<file path="config.mk">
export PLATFORM = ihp-sg13g2
export DESIGN_NAME = rf_write_arbiter
export DESIGN_NICKNAME = d
export VERILOG_FILES = /design/src/rtl/cpu_types_pkg.sv /design/src/rtl/rf_write_arbiter_wr_fifo.sv /design/src/rtl/rf_write_arbiter.sv
export SDC_FILE = /design/constraint.sdc
export NUM_CORES = 1
export LEC_CHECK = 0
export BUFFER_PORTS_ARGS = -buffer_cell sg13g2_buf_4
export CAP_MARGIN = 30
export CORE_MARGIN = 20
export CORE_UTILIZATION = 58
export CTS_CLUSTER_DIAMETER = 30
export DETAILED_ROUTE_END_ITERATION = 8
export MAX_ROUTING_LAYER = Metal4
export PLACE_DENSITY_LB_ADDON = 0.15
export SLEW_MARGIN = 20
export SYNTH_ARGS = -nofsm -noshare
export SYNTH_HDL_FRONTEND = slang
export SYNTH_SLANG_ARGS = --single-unit
</file>
<file path="constraint.sdc">
create_clock -name CLK -period 1.8 [get_ports CLK]
set_input_delay 0.54 -clock CLK [delete_from_list [all_inputs] [get_ports CLK]]
set_output_delay 0.54 -clock CLK [all_outputs]
set_load 0.01 [all_outputs]
</file>
<file path="src/rtl/cpu_types_pkg.sv">
// Shared CPU types: register index, data word and the queued write request.
// Also provides a helper that decodes a register index to a one-hot mask.
package cpu_types_pkg;

    typedef logic [31:0] word_t;
    typedef logic [4:0]  regbits_t;

    localparam int ARB_DEPTH = 2;

    typedef struct packed {
        regbits_t sel;
        word_t    dat;
    } wr_req_t;

    function automatic word_t reg_mask(input regbits_t r);
        word_t m;
        m    = '0;
        m[r] = 1'b1;
        return m;
    endfunction

endpackage

</file>
<file path="src/rtl/rf_write_arbiter_wr_fifo.sv">
// Two-entry write-request FIFO with occupancy count.
// Also reports which registers its valid entries target.
module wr_fifo
    import cpu_types_pkg::*;
(
    input  logic        CLK,
    input  logic        nRST,
    input  logic        push,
    input  wr_req_t     din,
    input  logic        pop,
    output logic [1:0]  count,
    output logic        full,
    output logic        empty,
    output wr_req_t     head,
    output logic [31:0] pend
);

    wr_req_t mem [ARB_DEPTH];
    logic    rptr;
    logic    wptr;

    assign full  = (count == 2'(ARB_DEPTH));
    assign empty = (count == 2'd0);
    assign head  = empty ? '0 : mem[rptr];

    always_ff @(posedge CLK or negedge nRST) begin
        if (!nRST) begin
            mem[0] <= '0;
            mem[1] <= '0;
            rptr   <= 1'b0;
            wptr   <= 1'b0;
            count  <= 2'd0;
        end else begin
            if (push) begin
                mem[wptr] <= din;
                wptr      <= ~wptr;
            end
            if (pop) begin
                rptr <= ~rptr;
            end
            unique case ({push, pop})
                2'b10:   count <= count + 2'd1;
                2'b01:   count <= count - 2'd1;
                default: count <= count;
            endcase
        end
    end

    // Only occupied slots contribute; register 0 is never reported.
    always_comb begin
        pend = '0;
        if (count != 2'd0) begin
            pend = pend | reg_mask(mem[rptr].sel);
        end
        if (count == 2'd2) begin
            pend = pend | reg_mask(mem[~rptr].sel);
        end
        pend[0] = 1'b0;
    end

endmodule

</file>
<file path="src/rtl/rf_write_arbiter.sv">
// Two-port register-file write arbiter; one write issued per cycle.
// RF_ARB_RR_EN selects round-robin, otherwise port 0 has fixed priority.
module rf_write_arbiter
    import cpu_types_pkg::*;
(
    input  logic        CLK,
    input  logic        nRST,
    input  logic        req0_valid,
    input  logic [4:0]  req0_sel,
    input  logic [31:0] req0_dat,
    output logic        req0_ready,
    input  logic        req1_valid,
    input  logic [4:0]  req1_sel,
    input  logic [31:0] req1_dat,
    output logic        req1_ready,
    output logic        rf_WEN,
    output logic [4:0]  rf_wsel,
    output logic [31:0] rf_wdat,
    output logic [31:0] pending
);

    logic        push0, push1;
    logic        gnt0, gnt1;
    logic        full0, full1;
    logic        empty0, empty1;
    logic [1:0]  cnt0, cnt1;
    wr_req_t     head0, head1;
    wr_req_t     din0, din1;
    logic [31:0] pend0, pend1;

    assign req0_ready = !full0;
    assign req1_ready = !full1;

    // Writes to register 0 are accepted but dropped here.
    assign push0 = req0_valid && req0_ready && (req0_sel != 5'd0);
    assign push1 = req1_valid && req1_ready && (req1_sel != 5'd0);

    assign din0 = '{sel: req0_sel, dat: req0_dat};
    assign din1 = '{sel: req1_sel, dat: req1_dat};

    wr_fifo u_fifo0 (
        .CLK   (CLK),
        .nRST  (nRST),
        .push  (push0),
        .din   (din0),
        .pop   (gnt0),
        .count (cnt0),
        .full  (full0),
        .empty (empty0),
        .head  (head0),
        .pend  (pend0)
    );

    wr_fifo u_fifo1 (
        .CLK   (CLK),
        .nRST  (nRST),
        .push  (push1),
        .din   (din1),
        .pop   (gnt1),
        .count (cnt1),
        .full  (full1),
        .empty (empty1),
        .head  (head1),
        .pend  (pend1)
    );

`ifdef RF_ARB_RR_EN
    logic last;

    always_ff @(posedge CLK or negedge nRST) begin
        if (!nRST) begin
            last <= 1'b1;
        end else if (gnt0) begin
            last <= 1'b0;
        end else if (gnt1) begin
            last <= 1'b1;
        end
    end

    always_comb begin
        gnt0 = 1'b0;
        gnt1 = 1'b0;
        unique case (1'b1)
            (!empty0 && (empty1 || last)):  gnt0 = 1'b1;
            (!empty1 && (empty0 || !last)): gnt1 = 1'b1;
            default: ;
        endcase
    end
`else
    always_comb begin
        gnt0 = 1'b0;
        gnt1 = 1'b0;
        unique case (1'b1)
            (!empty0):           gnt0 = 1'b1;
            (empty0 && !empty1): gnt1 = 1'b1;
            default: ;
        endcase
    end
`endif

    always_comb begin
        rf_WEN  = 1'b0;
        rf_wsel = '0;
        rf_wdat = '0;
        unique case (1'b1)
            gnt0: begin
                rf_WEN  = 1'b1;
                rf_wsel = head0.sel;
                rf_wdat = head0.dat;
            end
            gnt1: begin
                rf_WEN  = 1'b1;
                rf_wsel = head1.sel;
                rf_wdat = head1.dat;
            end
            default: ;
        endcase
    end

    assign pending = pend0 | pend1;

endmodule

</file>
After elaboration in Yosys (flattened, before gate mapping)
Index checks and enable logic that the tools add are counted.
W data, S select, Z words.

cells by class
  eq/ne operators = 6
  reductions and logical operators = 23
  bitwise logic cells = 13
  order comparisons = 16
  muxes and demuxes = 39
  $add $sub $neg = 4

operators with widths
  kind                   count
  $mux W37               16
  $bwmux W74             2
  $mux W32               4
  $or A32 B32 Y32        3
  $demux W37 S1          2
  $pmux W32 S2           1
  $lt A5 B6 Y1 const B   4
  $demux W1 S5           4
  $ge A5 B1 Y1 const B   4
  $ge A2 B2 Y1 const B   6
  $not A1 Y2             6
  $logic_and A1 B1 Y1    11
  $pmux W5 S2            1
  $reduce_bool A5 Y1     2
  $eq A2 B2 Y1 const B   4
  $pmux W2 S2            2
  $reduce_bool A2 Y1     4
  $mux W1                7
  $add A2 B1 Y2 const B  2
  $eq A2 B1 Y1 const B   2
  $logic_not A2 Y1       2
  $lt A2 B1 Y1 const B   2
  $not A1 Y1             4
  $sub A2 B1 Y2 const B  2
  2 further kinds        4

word-level totals
  output and inout port bits = 72
  word-level logic and storage cells = 115
  flip-flop bits (word level) = 156

Depth between registers and ports, before layout
Gate-level depths: netlist of run 1.

  depth after elaboration = 12
  gate-level depth with buffers = 8
  gate-level depth less buffers = 5

By module
Synthesis of run 1 repeated with hierarchy kept, for this count alone.

second synthesis, totals
  cells, all modules = 1,023
  area, all modules = 17,185.7 um^2

modules (own cells, without submodules)
  module             times used  cells each  area an instance (um^2)
  wr_fifo (u_fifo1)  1           452         7,972.3
  wr_fifo (u_fifo0)  1           444         7,899.7
  rf_write_arbiter   1           127         1,313.6

Least setup slack after synthesis of run 1
Ideal clock, no wire load.

  kind = in2reg
  start point = in req0_sel[3]
  end point = reg u_fifo0.mem[49] (netlist bit)
  buffers on the path = 3
  library setup time = 122 ps
  stages = 7
  path slack = 303 ps
  arrival time = 1,375 ps
  data required time = 1,678 ps
  cells stage by stage = or4_1 -> o21ai_1 -> or3_1 -> buf_8 -> buf_16 -> buf_16 -> mux2_1

between the ends
  longest elaborated chain between the ends = 2

RTL lines
  element                          line                            text
  from (decl)                      rf_write_arbiter.sv:9           input logic [4:0] req0_sel,
  $reduce_bool A5 Y1               rf_write_arbiter.sv:35          assign push0 = req0_valid && req0_ready && (req0_sel != 5'd0);
  $logic_and A1 B1 Y1              rf_write_arbiter.sv:35
  to (signal, indexed assignment)  rf_write_arbiter_wr_fifo.sv:35  mem[wptr] <= din;
  to (decl)                        rf_write_arbiter_wr_fifo.sv:18  wr_req_t mem [ARB_DEPTH];

No other way between the ends.
A chain may end at the register's enable or synchronous reset.

Final worst setup path of run 1
  start point = reg u_fifo1.rptr
  end point = out pending[16]

between the ends
  longest elaborated chain between the ends = 12

RTL lines
  element                                                                  line                                                            text
  from (decl)                                                              rf_write_arbiter_wr_fifo.sv:19                                  logic rptr;
  from (signal assigned)                                                   rf_write_arbiter_wr_fifo.sv:39                                  rptr <= ~rptr;
  $not A1 Y2 (not written as such) or $not A1 Y1 (tied branches)           rf_write_arbiter_wr_fifo.sv:53, rf_write_arbiter_wr_fifo.sv:56
  $mux W37 (not written as such) or $not A1 Y2 (tied branches)             rf_write_arbiter_wr_fifo.sv:53, rf_write_arbiter_wr_fifo.sv:56
  $mux W37 (on tied branches) (2 in a row)                                 rf_write_arbiter_wr_fifo.sv:53, rf_write_arbiter_wr_fifo.sv:56
  $lt A5 B6 Y1 (not written as such), or another cell as far along         cpu_types_pkg.sv:18                                             m[r] = 1'b1;
  $logic_and A1 B1 Y1 (not written as such), or another cell as far along  cpu_types_pkg.sv:18
  $mux W1 (not written as such) or $logic_and A1 B1 Y1 (tied branches)     cpu_types_pkg.sv:18
  $demux W1 S5 or $mux W1 (tied branches)                                  cpu_types_pkg.sv:18
  $mux W32 or $demux W1 S5 (tied branches)                                 rf_write_arbiter_wr_fifo.sv:52, cpu_types_pkg.sv:18
  $or A32 B32 Y32                                                          rf_write_arbiter_wr_fifo.sv:56                                  pend = pend | reg_mask(mem[~rptr].sel);
  $mux W32 (*)                                                             rf_write_arbiter_wr_fifo.sv:55                                  if (count == 2'd2) begin
  $or A32 B32 Y32 (*)                                                      rf_write_arbiter.sv:120                                         assign pending = pend0 | pend1;
  to (decl)                                                                rf_write_arbiter.sv:19                                          output logic [31:0] pending

Every way passes the cells marked *; elsewhere a longest branch is shown, timed or not. The select of a mux whose other input is x is not followed.

==> results of run 1 <==
[registers in the layout, summed over array words and instances, names as in the netlist]
signal	count
u_fifo0.wptr	1
u_fifo1.rptr	1
u_fifo1.wptr	1
u_fifo1.mem	74
u_fifo0.mem	74
u_fifo0.rptr	1
u_fifo1.count	2
u_fifo0.count	2
[final timing paths]
kind                             startpoint         endpoint  slack, ns  cells past startpoint
max                            u_fifo1.rptr      pending[16]      -0.23                      8
min                            u_fifo1.wptr     u_fifo1.wptr       0.29                      1
max reg2reg                u_fifo1.count[0]  u_fifo1.mem[56]       0.53                      6
min reg2reg                    u_fifo1.wptr     u_fifo1.wptr       0.29                      1
max in group asynchronous              nRST  u_fifo0.mem[49]       0.93                      3
min in group asynchronous              nRST  u_fifo1.mem[17]       0.50                      2
[through the flow]
stage                     setup TNS [ns]  instance area [µm²]  setup slack, ns  cells  hold slack [ns]
after global routing              -13.47                21200           -0.303   1184            0.301
after floorplan                        0                16400            0.303    894            0.268
final                              -8.24                21200           -0.226   1184            0.292
after CTS                          -7.88                21000           -0.185   1180            0.293
after global placement                 0                18900           0.0383   1098            0.283
after detailed placement               0                18900        0.0000928   1098            0.284
[layer usage]
layer / GRT usage (%) / wire length, µm / vias to the layer above
Metal5: - / 0 / -
Metal4: 0.787 / 1980 / 0
Metal3: 17.9 / 16600 / 356
Metal2: 26.4 / 17900 / 3531
Metal1: - / - / 3881
[power by group]
part           switching [mW]  internal (mW)
Combinational            2.92           3.56
Sequential              0.594           6.45
Clock                    1.15           2.64
Total                    4.66           12.6
[cell type report]
class,instances,area share [%]
Tie cell,1,0.0342
Inverter,10,0.274
Multi-Input combinational cell,631,36.2
Clock inverter,4,0.103
Sequential cell,156,36.1
Timing Repair Buffer,333,20.2
Clock buffer,49,7.09
[cells by family after synthesis]
family / count (synthesis)
DFF: 156
muxes: 193
xor gates and xnor gates: 3
buffers and inverters: 106
other: 1
AOI/OAI and AO/OA: 110
and+or+nand+nor: 325
[what timing repair did]
item                                    in CTS  in global routing
setup buffers                               30                  5
endpoints found under the setup margin      68                 68
resized for setup                           86                 23
pin swaps                                   60                 19
[cell usage after synthesis, types with 2 or more instances]
library cell	number	share of area, %
nand2_1	66	2.9
nor2_1	11	0.49
a22oi_1	6	0.40
nor3_2	2	0.20
a21o_1	8	0.62
buf_1	49	2.2
nor3_1	6	0.33
dfrbpq_1	156	47
xnor2_1	2	0.18
buf_4	11	0.97
nand3_1	118	6.5
buf_16	3	0.83
o21ai_1	55	3.0
inv_1	8	0.27
nor2b_1	35	1.9
mux2_2	9	1.1
nand2b_1	17	0.94
mux2_1	184	20
and2_1	5	0.28
nand3b_1	20	1.6
a221oi_1	2	0.18
and3_1	2	0.16
or2_1	5	0.28
nand4_1	29	1.9
and4_1	3	0.27
inv_2	2	0.089
nor2_2	2	0.13
a21oi_1	38	2.1
buf_8	8	1.2
buf_2	25	1.4
[worst max-delay path, delay by kind of cell, from the launching register on]
family / cells / cell delay (ns)
muxes: 1 / 0.17
and+or+nand+nor: 3 / 0.30
buffers and inverters: 4 / 0.43
DFF: 1 / 0.23
==> run_results.csv, run 1 <==
group,metric,value,unit
final_layout,layout.nets,1260,
timing,final.min_clock_period,2.03,ns
drt,num_vias,7768,
floorplan,io_pins,150,
floorplan,num_rows,43,
yosys,synth_comb_area_leader,"multiplexers",
yosys,ys_warn_count,1,
yosys,ys.flop_type,"dfrbpq_1",
final_layout,layout_commonest_cell,"mux2_1",
final_layout,post-route-util,77.9,%
clock_tree,path_clk_slew,0.02,ns
clock_tree,cts_buffers,49,
placed_design,place_congestion,0.679,
drt,drt-wirelength-per-cell,30.8,µm
timing,finalHoldViolCount,0,
timing,tightest_slew,0.256,ns
clock_tree,cts_htree_levels,5,
floorplan,dieArea,43300,µm²
power,powerDensity,816,nW/µm²
clock_tree,cts.sinks,156,
power,p_leak,587,nW
yosys,syn_nets,972,
worst_setup_path,worst_ep_required_time,1.26,ns
run_status,violations,"fanout limit, setup timing",
timing,final.setup.worst_slack,-0.226,ns
final_layout,mostFrequentLayoutCells,"mux2_1 (179), buf_4 (172), dfrbpq_1 (152), nand3_1 (118), buf_1 (88)",
floorplan,die_h,208,µm
floorplan,core_area,27200,µm²
yosys,synth-seq-area-share,46.7,%
power,peakVddDrop,13200,µV
yosys,synthDistinctLibCells,37,
final_layout,nFillCells,1059,
flow_run,maxCapViolations,0,
final_layout,area_growth,29.5,%
worst_setup_path,slowest_stage,"dfrbpq_2",
drt,postRouteAntennaNets,0,
yosys,ys_ff_latch,156,
worst_setup_path,cp_cell_sequence,"buf_8 > mux2_1 > buf_2 > nor3_2 > buf_8 > nand3_1 > nand4_1 > buf_4",
drt,routed_wl,36.5,mm
worst_setup_path,path_class,"register to output pin",
yosys,synth_area,16400,µm²
worst_setup_path,crit_path_start_kind,"register",
timing,drv_fanout,1,
final_layout,drive_gt1_share,28.9,%
clock_tree,cts-root-buf,"buf_8",
floorplan,tap-cell-count,0,
grt,grt_max_degree,17,
drt,avgViaCountPerCell,6.56,
grt,antenna_found_initial,0,
worst_setup_path,worstPathArrival,1.49,ns
final_layout,antennaDiodeCount,0,
drt,drtIter0Drc,602,
worst_hold_path,hp-class,"register to register",
grt,grt_pass1_wl,54.7,mm
worst_setup_path,worstPathMaxFanout,7,
floorplan,start_util,60.2,%
timing,skew,0.00587,ns
timing,setup_viol,66,
yosys,syn_area_per_cell,18.3,µm²
yosys,synth_compound_area_share,6.43,%
worst_setup_path,cp-end-kind,"output pin",
clock_tree,clockBufferDepth,3,
grt,track_usage,15.3,%
floorplan,fp.dieW,208,µm
timing,fin_crit_sh,113,%
timing,fmax,494,MHz
yosys,syn_inst,894,
placed_design,io_buffers,148,
final_layout,multi_input_area,7680,µm²
yosys,synth-xor-area-share,0.266,%
timing,grt_setup_unrepaired,"yes",
worst_setup_path,critPathMaxStageDelay,0.23,ns
yosys,synth-simple-area-share,18.3,%
final_layout,regArea,7650,µm²
timing,slew_violations,0,
run_status,status,"finished, violations left",
worst_setup_path,cpMostUsedCell,"buf_8",
timing,slew_headroom,89.8,%
grt,overflow,0,
clock_tree,cts_hold_buf,0,
yosys,synth_mux_area_share,21.5,%
power,total_power,17.3,mW
clock_tree,clk_latency,0.37,ns
clock_tree,cts_tree,"done",
placed_design,dp_hpwl,27.2,mm
drt,drc,0,
grt,grt_pass1_vias,7998,
drt,first_pass_iters,6,
Power figures use the tool's default switching activity.
==> run 2, diff against run 1 <==
--- a/config.mk
+++ b/config.mk
@@ -5,6 +5,7 @@
 export SDC_FILE = /design/constraint.sdc
 export NUM_CORES = 1
 export LEC_CHECK = 0
+export ABC_AREA = 1
 export BUFFER_PORTS_ARGS = -buffer_cell sg13g2_buf_4
 export CAP_MARGIN = 30
 export CORE_MARGIN = 20
@@ -16,4 +17,5 @@
 export SLEW_MARGIN = 20
 export SYNTH_ARGS = -nofsm -noshare
 export SYNTH_HDL_FRONTEND = slang
+export SYNTH_HIERARCHICAL = 1
 export SYNTH_SLANG_ARGS = --single-unit
==> run_results.csv, run 2 <==
group,metric,value,unit
run_status,status,"finished, violations left",
run_status,violations,"fanout limit, setup timing",
drt,drc,0,
yosys,ys_ff_latch,156,
timing,slew_violations,0,
final_layout,mostFrequentLayoutCells,"nand2_1 (385), nand2_2 (207), o21ai_1 (195), dfrbpq_1 (150), buf_4 (142)",
final_layout,area_growth,43.1,%
yosys,synth_area,17200,µm²
drt,drt-wirelength-per-cell,28.4,µm
clock_tree,clockBufferDepth,3,
final_layout,antennaDiodeCount,0,
power,peakVddDrop,17100,µV
grt,track_usage,18.5,%
drt,postRouteAntennaNets,0,
final_layout,layout.nets,1782,
worst_setup_path,worstPathArrival,1.52,ns
timing,skew,0.00970,ns
drt,num_vias,10864,
timing,drv_fanout,1,
power,powerDensity,912,nW/µm²
clock_tree,cts_htree_levels,5,
final_layout,largest_registers,"u_fifo0/mem: 74 flops, u_fifo1/mem: 74 flops",
yosys,synth_top_area_cell,"dfrbpq_1",
drt,routed_wl,48.5,mm
final_layout,drive_gt1_share,39.6,%
timing,final.min_clock_period,2.06,ns
yosys,synth-seq-area-share,44.4,%
timing,tightest_slew,0.247,ns
drt,first_pass_iters,5,
worst_setup_path,crit_path_start_kind,"register",
yosys,syn_nets,1434,
grt,antenna_found_initial,0,
placed_design,io_buffers,148,
worst_setup_path,worst_ep_required_time,1.26,ns
yosys,synthDistinctLibCells,24,
placed_design,placedCellCount,1594,
yosys,synth_common_cells,"nand2_1 (588), o21ai_1 (195), dfrbpq_1 (156)",
power,p_leak,533,nW
final_layout,final_cells,1706,
grt,grt_pass1_wl,70.1,mm
clock_tree,cts_buffers,49,
timing,fin_crit_sh,114,%
timing,final.setup.worst_slack,-0.256,ns
grt,grt_max_degree,17,
floorplan,tap-cell-count,0,
yosys,synth_area_leaders,"dfrbpq_1 (44%), nand2_1 (25%), o21ai_1 (10%)",
yosys,ys.flop_type,"dfrbpq_1",
clock_tree,cts-root-buf,"buf_8",
yosys,synth_top_cell_area_share,44.4,%
floorplan,core_area,28600,µm²
floorplan,dieArea,45100,µm²
timing,slew_headroom,90.2,%
grt,grt_pass1_vias,10064,
drt,drtIter0Drc,883,
floorplan,start_util,60.3,%
floorplan,die_h,212,µm
yosys,syn_inst,1356,
clock_tree,cts.sinks,156,
timing,finalHoldViolCount,0,
final_layout,layout_commonest_cell,"nand2_1",
clock_tree,clk_latency,0.38,ns
clock_tree,cts_tree,"done",
timing,grt_setup_unrepaired,"yes",
timing,setup_viol,68,
timing,fmax,486,MHz
worst_setup_path,path_class,"register to output pin",
floorplan,fp.dieW,212,µm
worst_setup_path,reg2reg_setup_slack,0.23,ns
clock_tree,cts_hold_buf,0,
yosys,synth.most_common_cell,"nand2_1",
placed_design,dp_hpwl,31.0,mm
clock_tree,path_clk_slew,0.03,ns
grt,overflow,0,
worst_setup_path,worstPathMaxFanout,8,
worst_hold_path,hp-class,"register to register",
floorplan,io_pins,150,
yosys,syn_area_per_cell,12.7,µm²
placed_design,place_congestion,0.747,
flow_run,maxCapViolations,0,
placed_design,place_ws,0.0668,ns
yosys,ys_warn_count,5,
drt,avgViaCountPerCell,6.37,
worst_setup_path,cp-end-kind,"output pin",
floorplan,num_rows,44,
run 2: cell types whose count changed in the layout (fill, tap and decap cells not counted), moves of 48 or more:
| cell | before | now |
|---|---|---|
| nand2_1 | 65 | 385 |
| nor2_2 | 5 | 53 |
| nand2_2 | 1 | 207 |
| nand3_1 | 118 | 2 |
| mux2_1 | 179 | 0 |
| a21oi_2 | 4 | 56 |
| o21ai_1 | 55 | 195 |
| inv_1 | 12 | 116 |
run 2: worst paths after layout:
check / start / end / depth (start not counted)
worst max register to register: u_fifo0/count[0] / u_fifo0/mem[17] / 9
worst min-delay path: u_fifo1/mem[56] / u_fifo1/mem[56] / 2
min in group asynchronous: nRST / u_fifo0/mem[18] / 2
max in group asynchronous: nRST / u_fifo1/mem[2] / 3
worst max-delay path: u_fifo0/rptr / pending[28] / 11
worst min register to register: u_fifo1/mem[56] / u_fifo1/mem[56] / 2
run 2: repair_timing:
| action | 4_1_cts | 5_1_grt |
|---|---|---|
| resized for setup | 355 | 150 |
| setup endpoints to repair | 69 | 69 |
| hold endpoints to repair | 0 | 0 |
| setup buffers | 44 | 20 |
| pin swaps | 143 | 112 |
run 2: cell type report:
type                       instances  area [µm²]
tie                                2        14.5
inverter                         144         867
clock buffer                      49        1500
multi-input combinational        982        9080
timing repair buffer             369        5520
clock inverter                     4        21.8
fill                             885        3920
sequential                       156        7650
run 2: layer usage:
| layer | part of all wire, % | track usage (%) | wire length, µm | vias up |
|---|---|---|---|---|
| Metal5 | 0 | - | 0 | - |
| Metal4 | 12 | 1.43 | 5790 | 0 |
| Metal3 | 38 | 18.0 | 18300 | 784 |
| Metal2 | 50 | 36.4 | 24400 | 5053 |
| Metal1 | - | - | - | 5027 |
run 2: stage by stage:
stage | utilization, % | cell area (µm²) | setup TNS [ns] | hold slack [ns] | power [mW]
after floorplan | - | 17200 | 0 | 0.264 | 11.9
after global placement | 69.6 | 19900 | 0 | 0.276 | 14.6
after detailed placement | 69.6 | 19900 | 0 | 0.279 | 14.8
after CTS | 83.2 | 23800 | -7.06 | 0.289 | 21.1
after global routing | 86.3 | 24700 | -14.69 | 0.306 | 23.5
final | 86.3 | 24700 | -9.05 | 0.286 | 22.5
run 2: power breakdown:
part           internal (mW)  switching [mW]  total (mW)
Combinational           5.09            5.81        10.9
Clock                   2.64            1.22        3.86
Sequential              6.98           0.766        7.74
Total                   14.7            7.79        22.5
run 2: logic make-up after synthesis:
family	share of synthesized area, %
AOI/OAI and AO/OA	13.6
other	0.0842
buffers and inverters	9.77
DFF	44.4
and+or+nand+nor	31.3
xor gates and xnor gates	0.842
run 2: critical path: stages, from the launching register on:
cell	delay, ns
dfrbpq_2	0.21
buf_8	0.09
inv_8	0.03
buf_1	0.07
nand2b_1	0.05
nand2_2	0.11
buf_8	0.11
nor2_2	0.12
nand2_1	0.11
nand2_2	0.05
or2_1	0.10
buf_8	0.08
==> run 3, diff against run 2 <==
--- a/config.mk
+++ b/config.mk
@@ -8,8 +8,10 @@
 export ABC_AREA = 1
 export BUFFER_PORTS_ARGS = -buffer_cell sg13g2_buf_4
 export CAP_MARGIN = 30
+export CELL_PAD_IN_SITES_DETAIL_PLACEMENT = 2
+export CELL_PAD_IN_SITES_GLOBAL_PLACEMENT = 2
 export CORE_MARGIN = 20
-export CORE_UTILIZATION = 58
+export CORE_UTILIZATION = 36
 export CTS_CLUSTER_DIAMETER = 30
 export DETAILED_ROUTE_END_ITERATION = 8
 export MAX_ROUTING_LAYER = Metal4
==> run_results.csv, run 3 (same netlist as run 2, synthesis figures left out) <==
group,metric,value,unit
timing,finalHoldViolCount,0,
clock_tree,cts_hold_buf,0,
timing,final.setup.worst_slack,-0.273,ns
clock_tree,clk_latency,0.38,ns
worst_setup_path,slowest_stage,"dfrbpq_2",
placed_design,io_buffers,148,
final_layout,drive_gt1_share,35.0,%
flow_run,maxCapViolations,0,
drt,routed_wl,53.3,mm
final_layout,antennaDiodeCount,0,
drt,wl_metal2,32.3,mm
floorplan,core_area,47100,µm²
final_layout,area_growth,40.6,%
grt,antenna_found_initial,0,
floorplan,io_pins,150,
timing,fmax,482,MHz
timing,slew_violations,0,
clock_tree,clockBufferDepth,3,
placed_design,dp_hpwl,39.6,mm
final_layout,design_area,24200,µm²
timing,tightest_slew,0.293,ns
placed_design,place_congestion,0.666,
worst_setup_path,cp-end-kind,"output pin",
timing,skew,0.0117,ns
final_layout,largest_registers,"u_fifo0/mem: 74 flops, u_fifo1/mem: 74 flops",
floorplan,start_util,36.6,%
drt,wl_metal4,793,µm
drt,drtIter0Drc,475,
worst_setup_path,cpMostUsedCell,"buf_8",
drt,avgViaCountPerCell,5.71,
worst_setup_path,worstPathMaxFanout,8,
floorplan,num_rows,57,
drt,first_pass_iters,7,
run_status,status,"finished, violations left",
timing,grt_setup_unrepaired,"yes",
worst_setup_path,worst_ep_required_time,1.26,ns
grt,overflow,0,
drt,drt-wirelength-per-cell,31.1,µm
floorplan,dieArea,67000,µm²
power,p_leak,1590,nW
drt,metal3_length,20.2,mm
clock_tree,cts_htree_levels,5,
grt,grt_max_degree,17,
clock_tree,cts_buffers,49,
clock_tree,cts.sinks,156,
drt,num_vias,9783,
worst_setup_path,worstPathArrival,1.53,ns
floorplan,fp.dieW,259,µm
timing,final.min_clock_period,2.07,ns
run_status,violations,"fanout limit, setup timing",
drt,postRouteAntennaNets,0,
timing,slew_headroom,88.3,%
grt,track_usage,14.2,%
timing,drv_fanout,1,
floorplan,die_h,259,µm
final_layout,layout.nets,1788,
timing,setup_viol,68,
worst_setup_path,cp_cell_sequence,"buf_2 > buf_8 > buf_8 > buf_8 > buf_16 > nand2_1 > a21oi_1 > nand2_1 > o21ai_1 > buf_4",
drt,drc,0,
clock_tree,cts_tree,"done",
clock_tree,path_clk_slew,0.03,ns
worst_setup_path,path_class,"register to output pin",
clock_tree,cts-root-buf,"buf_8",
power,peakVddDrop,23300,µV
placed_design,place_area,20300,µm²
grt,grt_pass1_vias,10594,
timing,fin_crit_sh,115,%
floorplan,tap-cell-count,0,
worst_hold_path,hp-class,"register to register",
final_layout,layout_commonest_cell,"nand2_1",
power,powerDensity,913,nW/µm²
final_layout,mostFrequentLayoutCells,"nand2_1 (451), o21ai_1 (195), buf_4 (157), dfrbpq_1 (151), nand2_2 (141)",
final_layout,post-route-util,51.5,%
placed_design,place_ws,-0.0545,ns
worst_setup_path,critPathMaxStageDelay,0.28,ns
grt,grt_pass1_wl,78.7,mm
worst_setup_path,crit_path_start_kind,"register",
-- run 3: cell types whose count changed in the layout (fill, tap and decap cells not counted), moves of 12 or more --
cell / change
nand2_2: -66
buf_1: -16
a21oi_1: +15
nand2_1: +66
buf_4: +15
inv_2: -12
a21oi_2: -15
buf_2: +18
inv_1: +12
-- run 3: worst paths after layout --
check                      slack [ns]               to  cells past startpoint        startpoint
min                              0.29  u_fifo0/mem[62]                      2   u_fifo0/mem[62]
max reg2reg                      0.19  u_fifo0/mem[14]                     10  u_fifo0/count[0]
max                             -0.27       rf_wdat[1]                     10      u_fifo1/rptr
min in group asynchronous        0.49  u_fifo1/mem[18]                      2              nRST
min reg2reg                      0.29  u_fifo0/mem[62]                      2   u_fifo0/mem[62]
max in group asynchronous        0.82  u_fifo1/mem[11]                      4              nRST
-- run 3: timing repair --
| action | 4_1_cts | 5_1_grt |
|---|---|---|
| pin swaps | 81 | 53 |
| resized for setup | 278 | 112 |
| endpoints found under the setup margin | 69 | 73 |
| setup buffers | 27 | 13 |
| hold endpoints to repair | 0 | 0 |
-- run 3: worst max-delay path, delay by kind of cell (launching register included) --
family | cells | cell delay, ns
AOI/OAI and AO/OA | 2 | 0.18
DFF | 1 | 0.28
buffers and inverters | 6 | 0.57
and+or+nand+nor | 2 | 0.14
-- run 3: area by class of cell --
cell class	instances	area [µm²]
fill	3066	22800
multi-input combinational	982	8750
sequential	156	7650
timing repair buffer	375	5440
clock buffer	49	1500
inverter	144	846
clock inverter	4	21.8
tie	2	14.5
-- run 3: stage by stage --
step / hold WS [ns] / total power, mW / std cells / TNS (ns)
6_report: 0.288 / 22.1 / 1712 / -13.68
5_1_grt: 0.302 / 23.3 / 1712 / -21.24
4_1_cts: 0.289 / 21.3 / 1701 / -12.10
3_5_place_dp: 0.280 / 15.6 / 1622 / -0.435
3_3_place_gp: 0.276 / 15.3 / 1621 / -0.167
2_1_floorplan: 0.264 / 11.9 / 1356 / 0
-- run 3: power by group --
group | internal (mW) | switching (mW) | total [mW]
logic | 4.83 | 5.63 | 10.5
clock network | 2.64 | 1.25 | 3.90
registers | 6.98 | 0.798 | 7.78
-- run 3: per-layer routing --
metal,vias up,share of wire [%],GRT usage (%)
Metal1,5035,-,-
Metal2,4651,61,28.5
Metal3,97,38,13.9
Metal4,0,1.5,0.170
Metal5,-,0,-
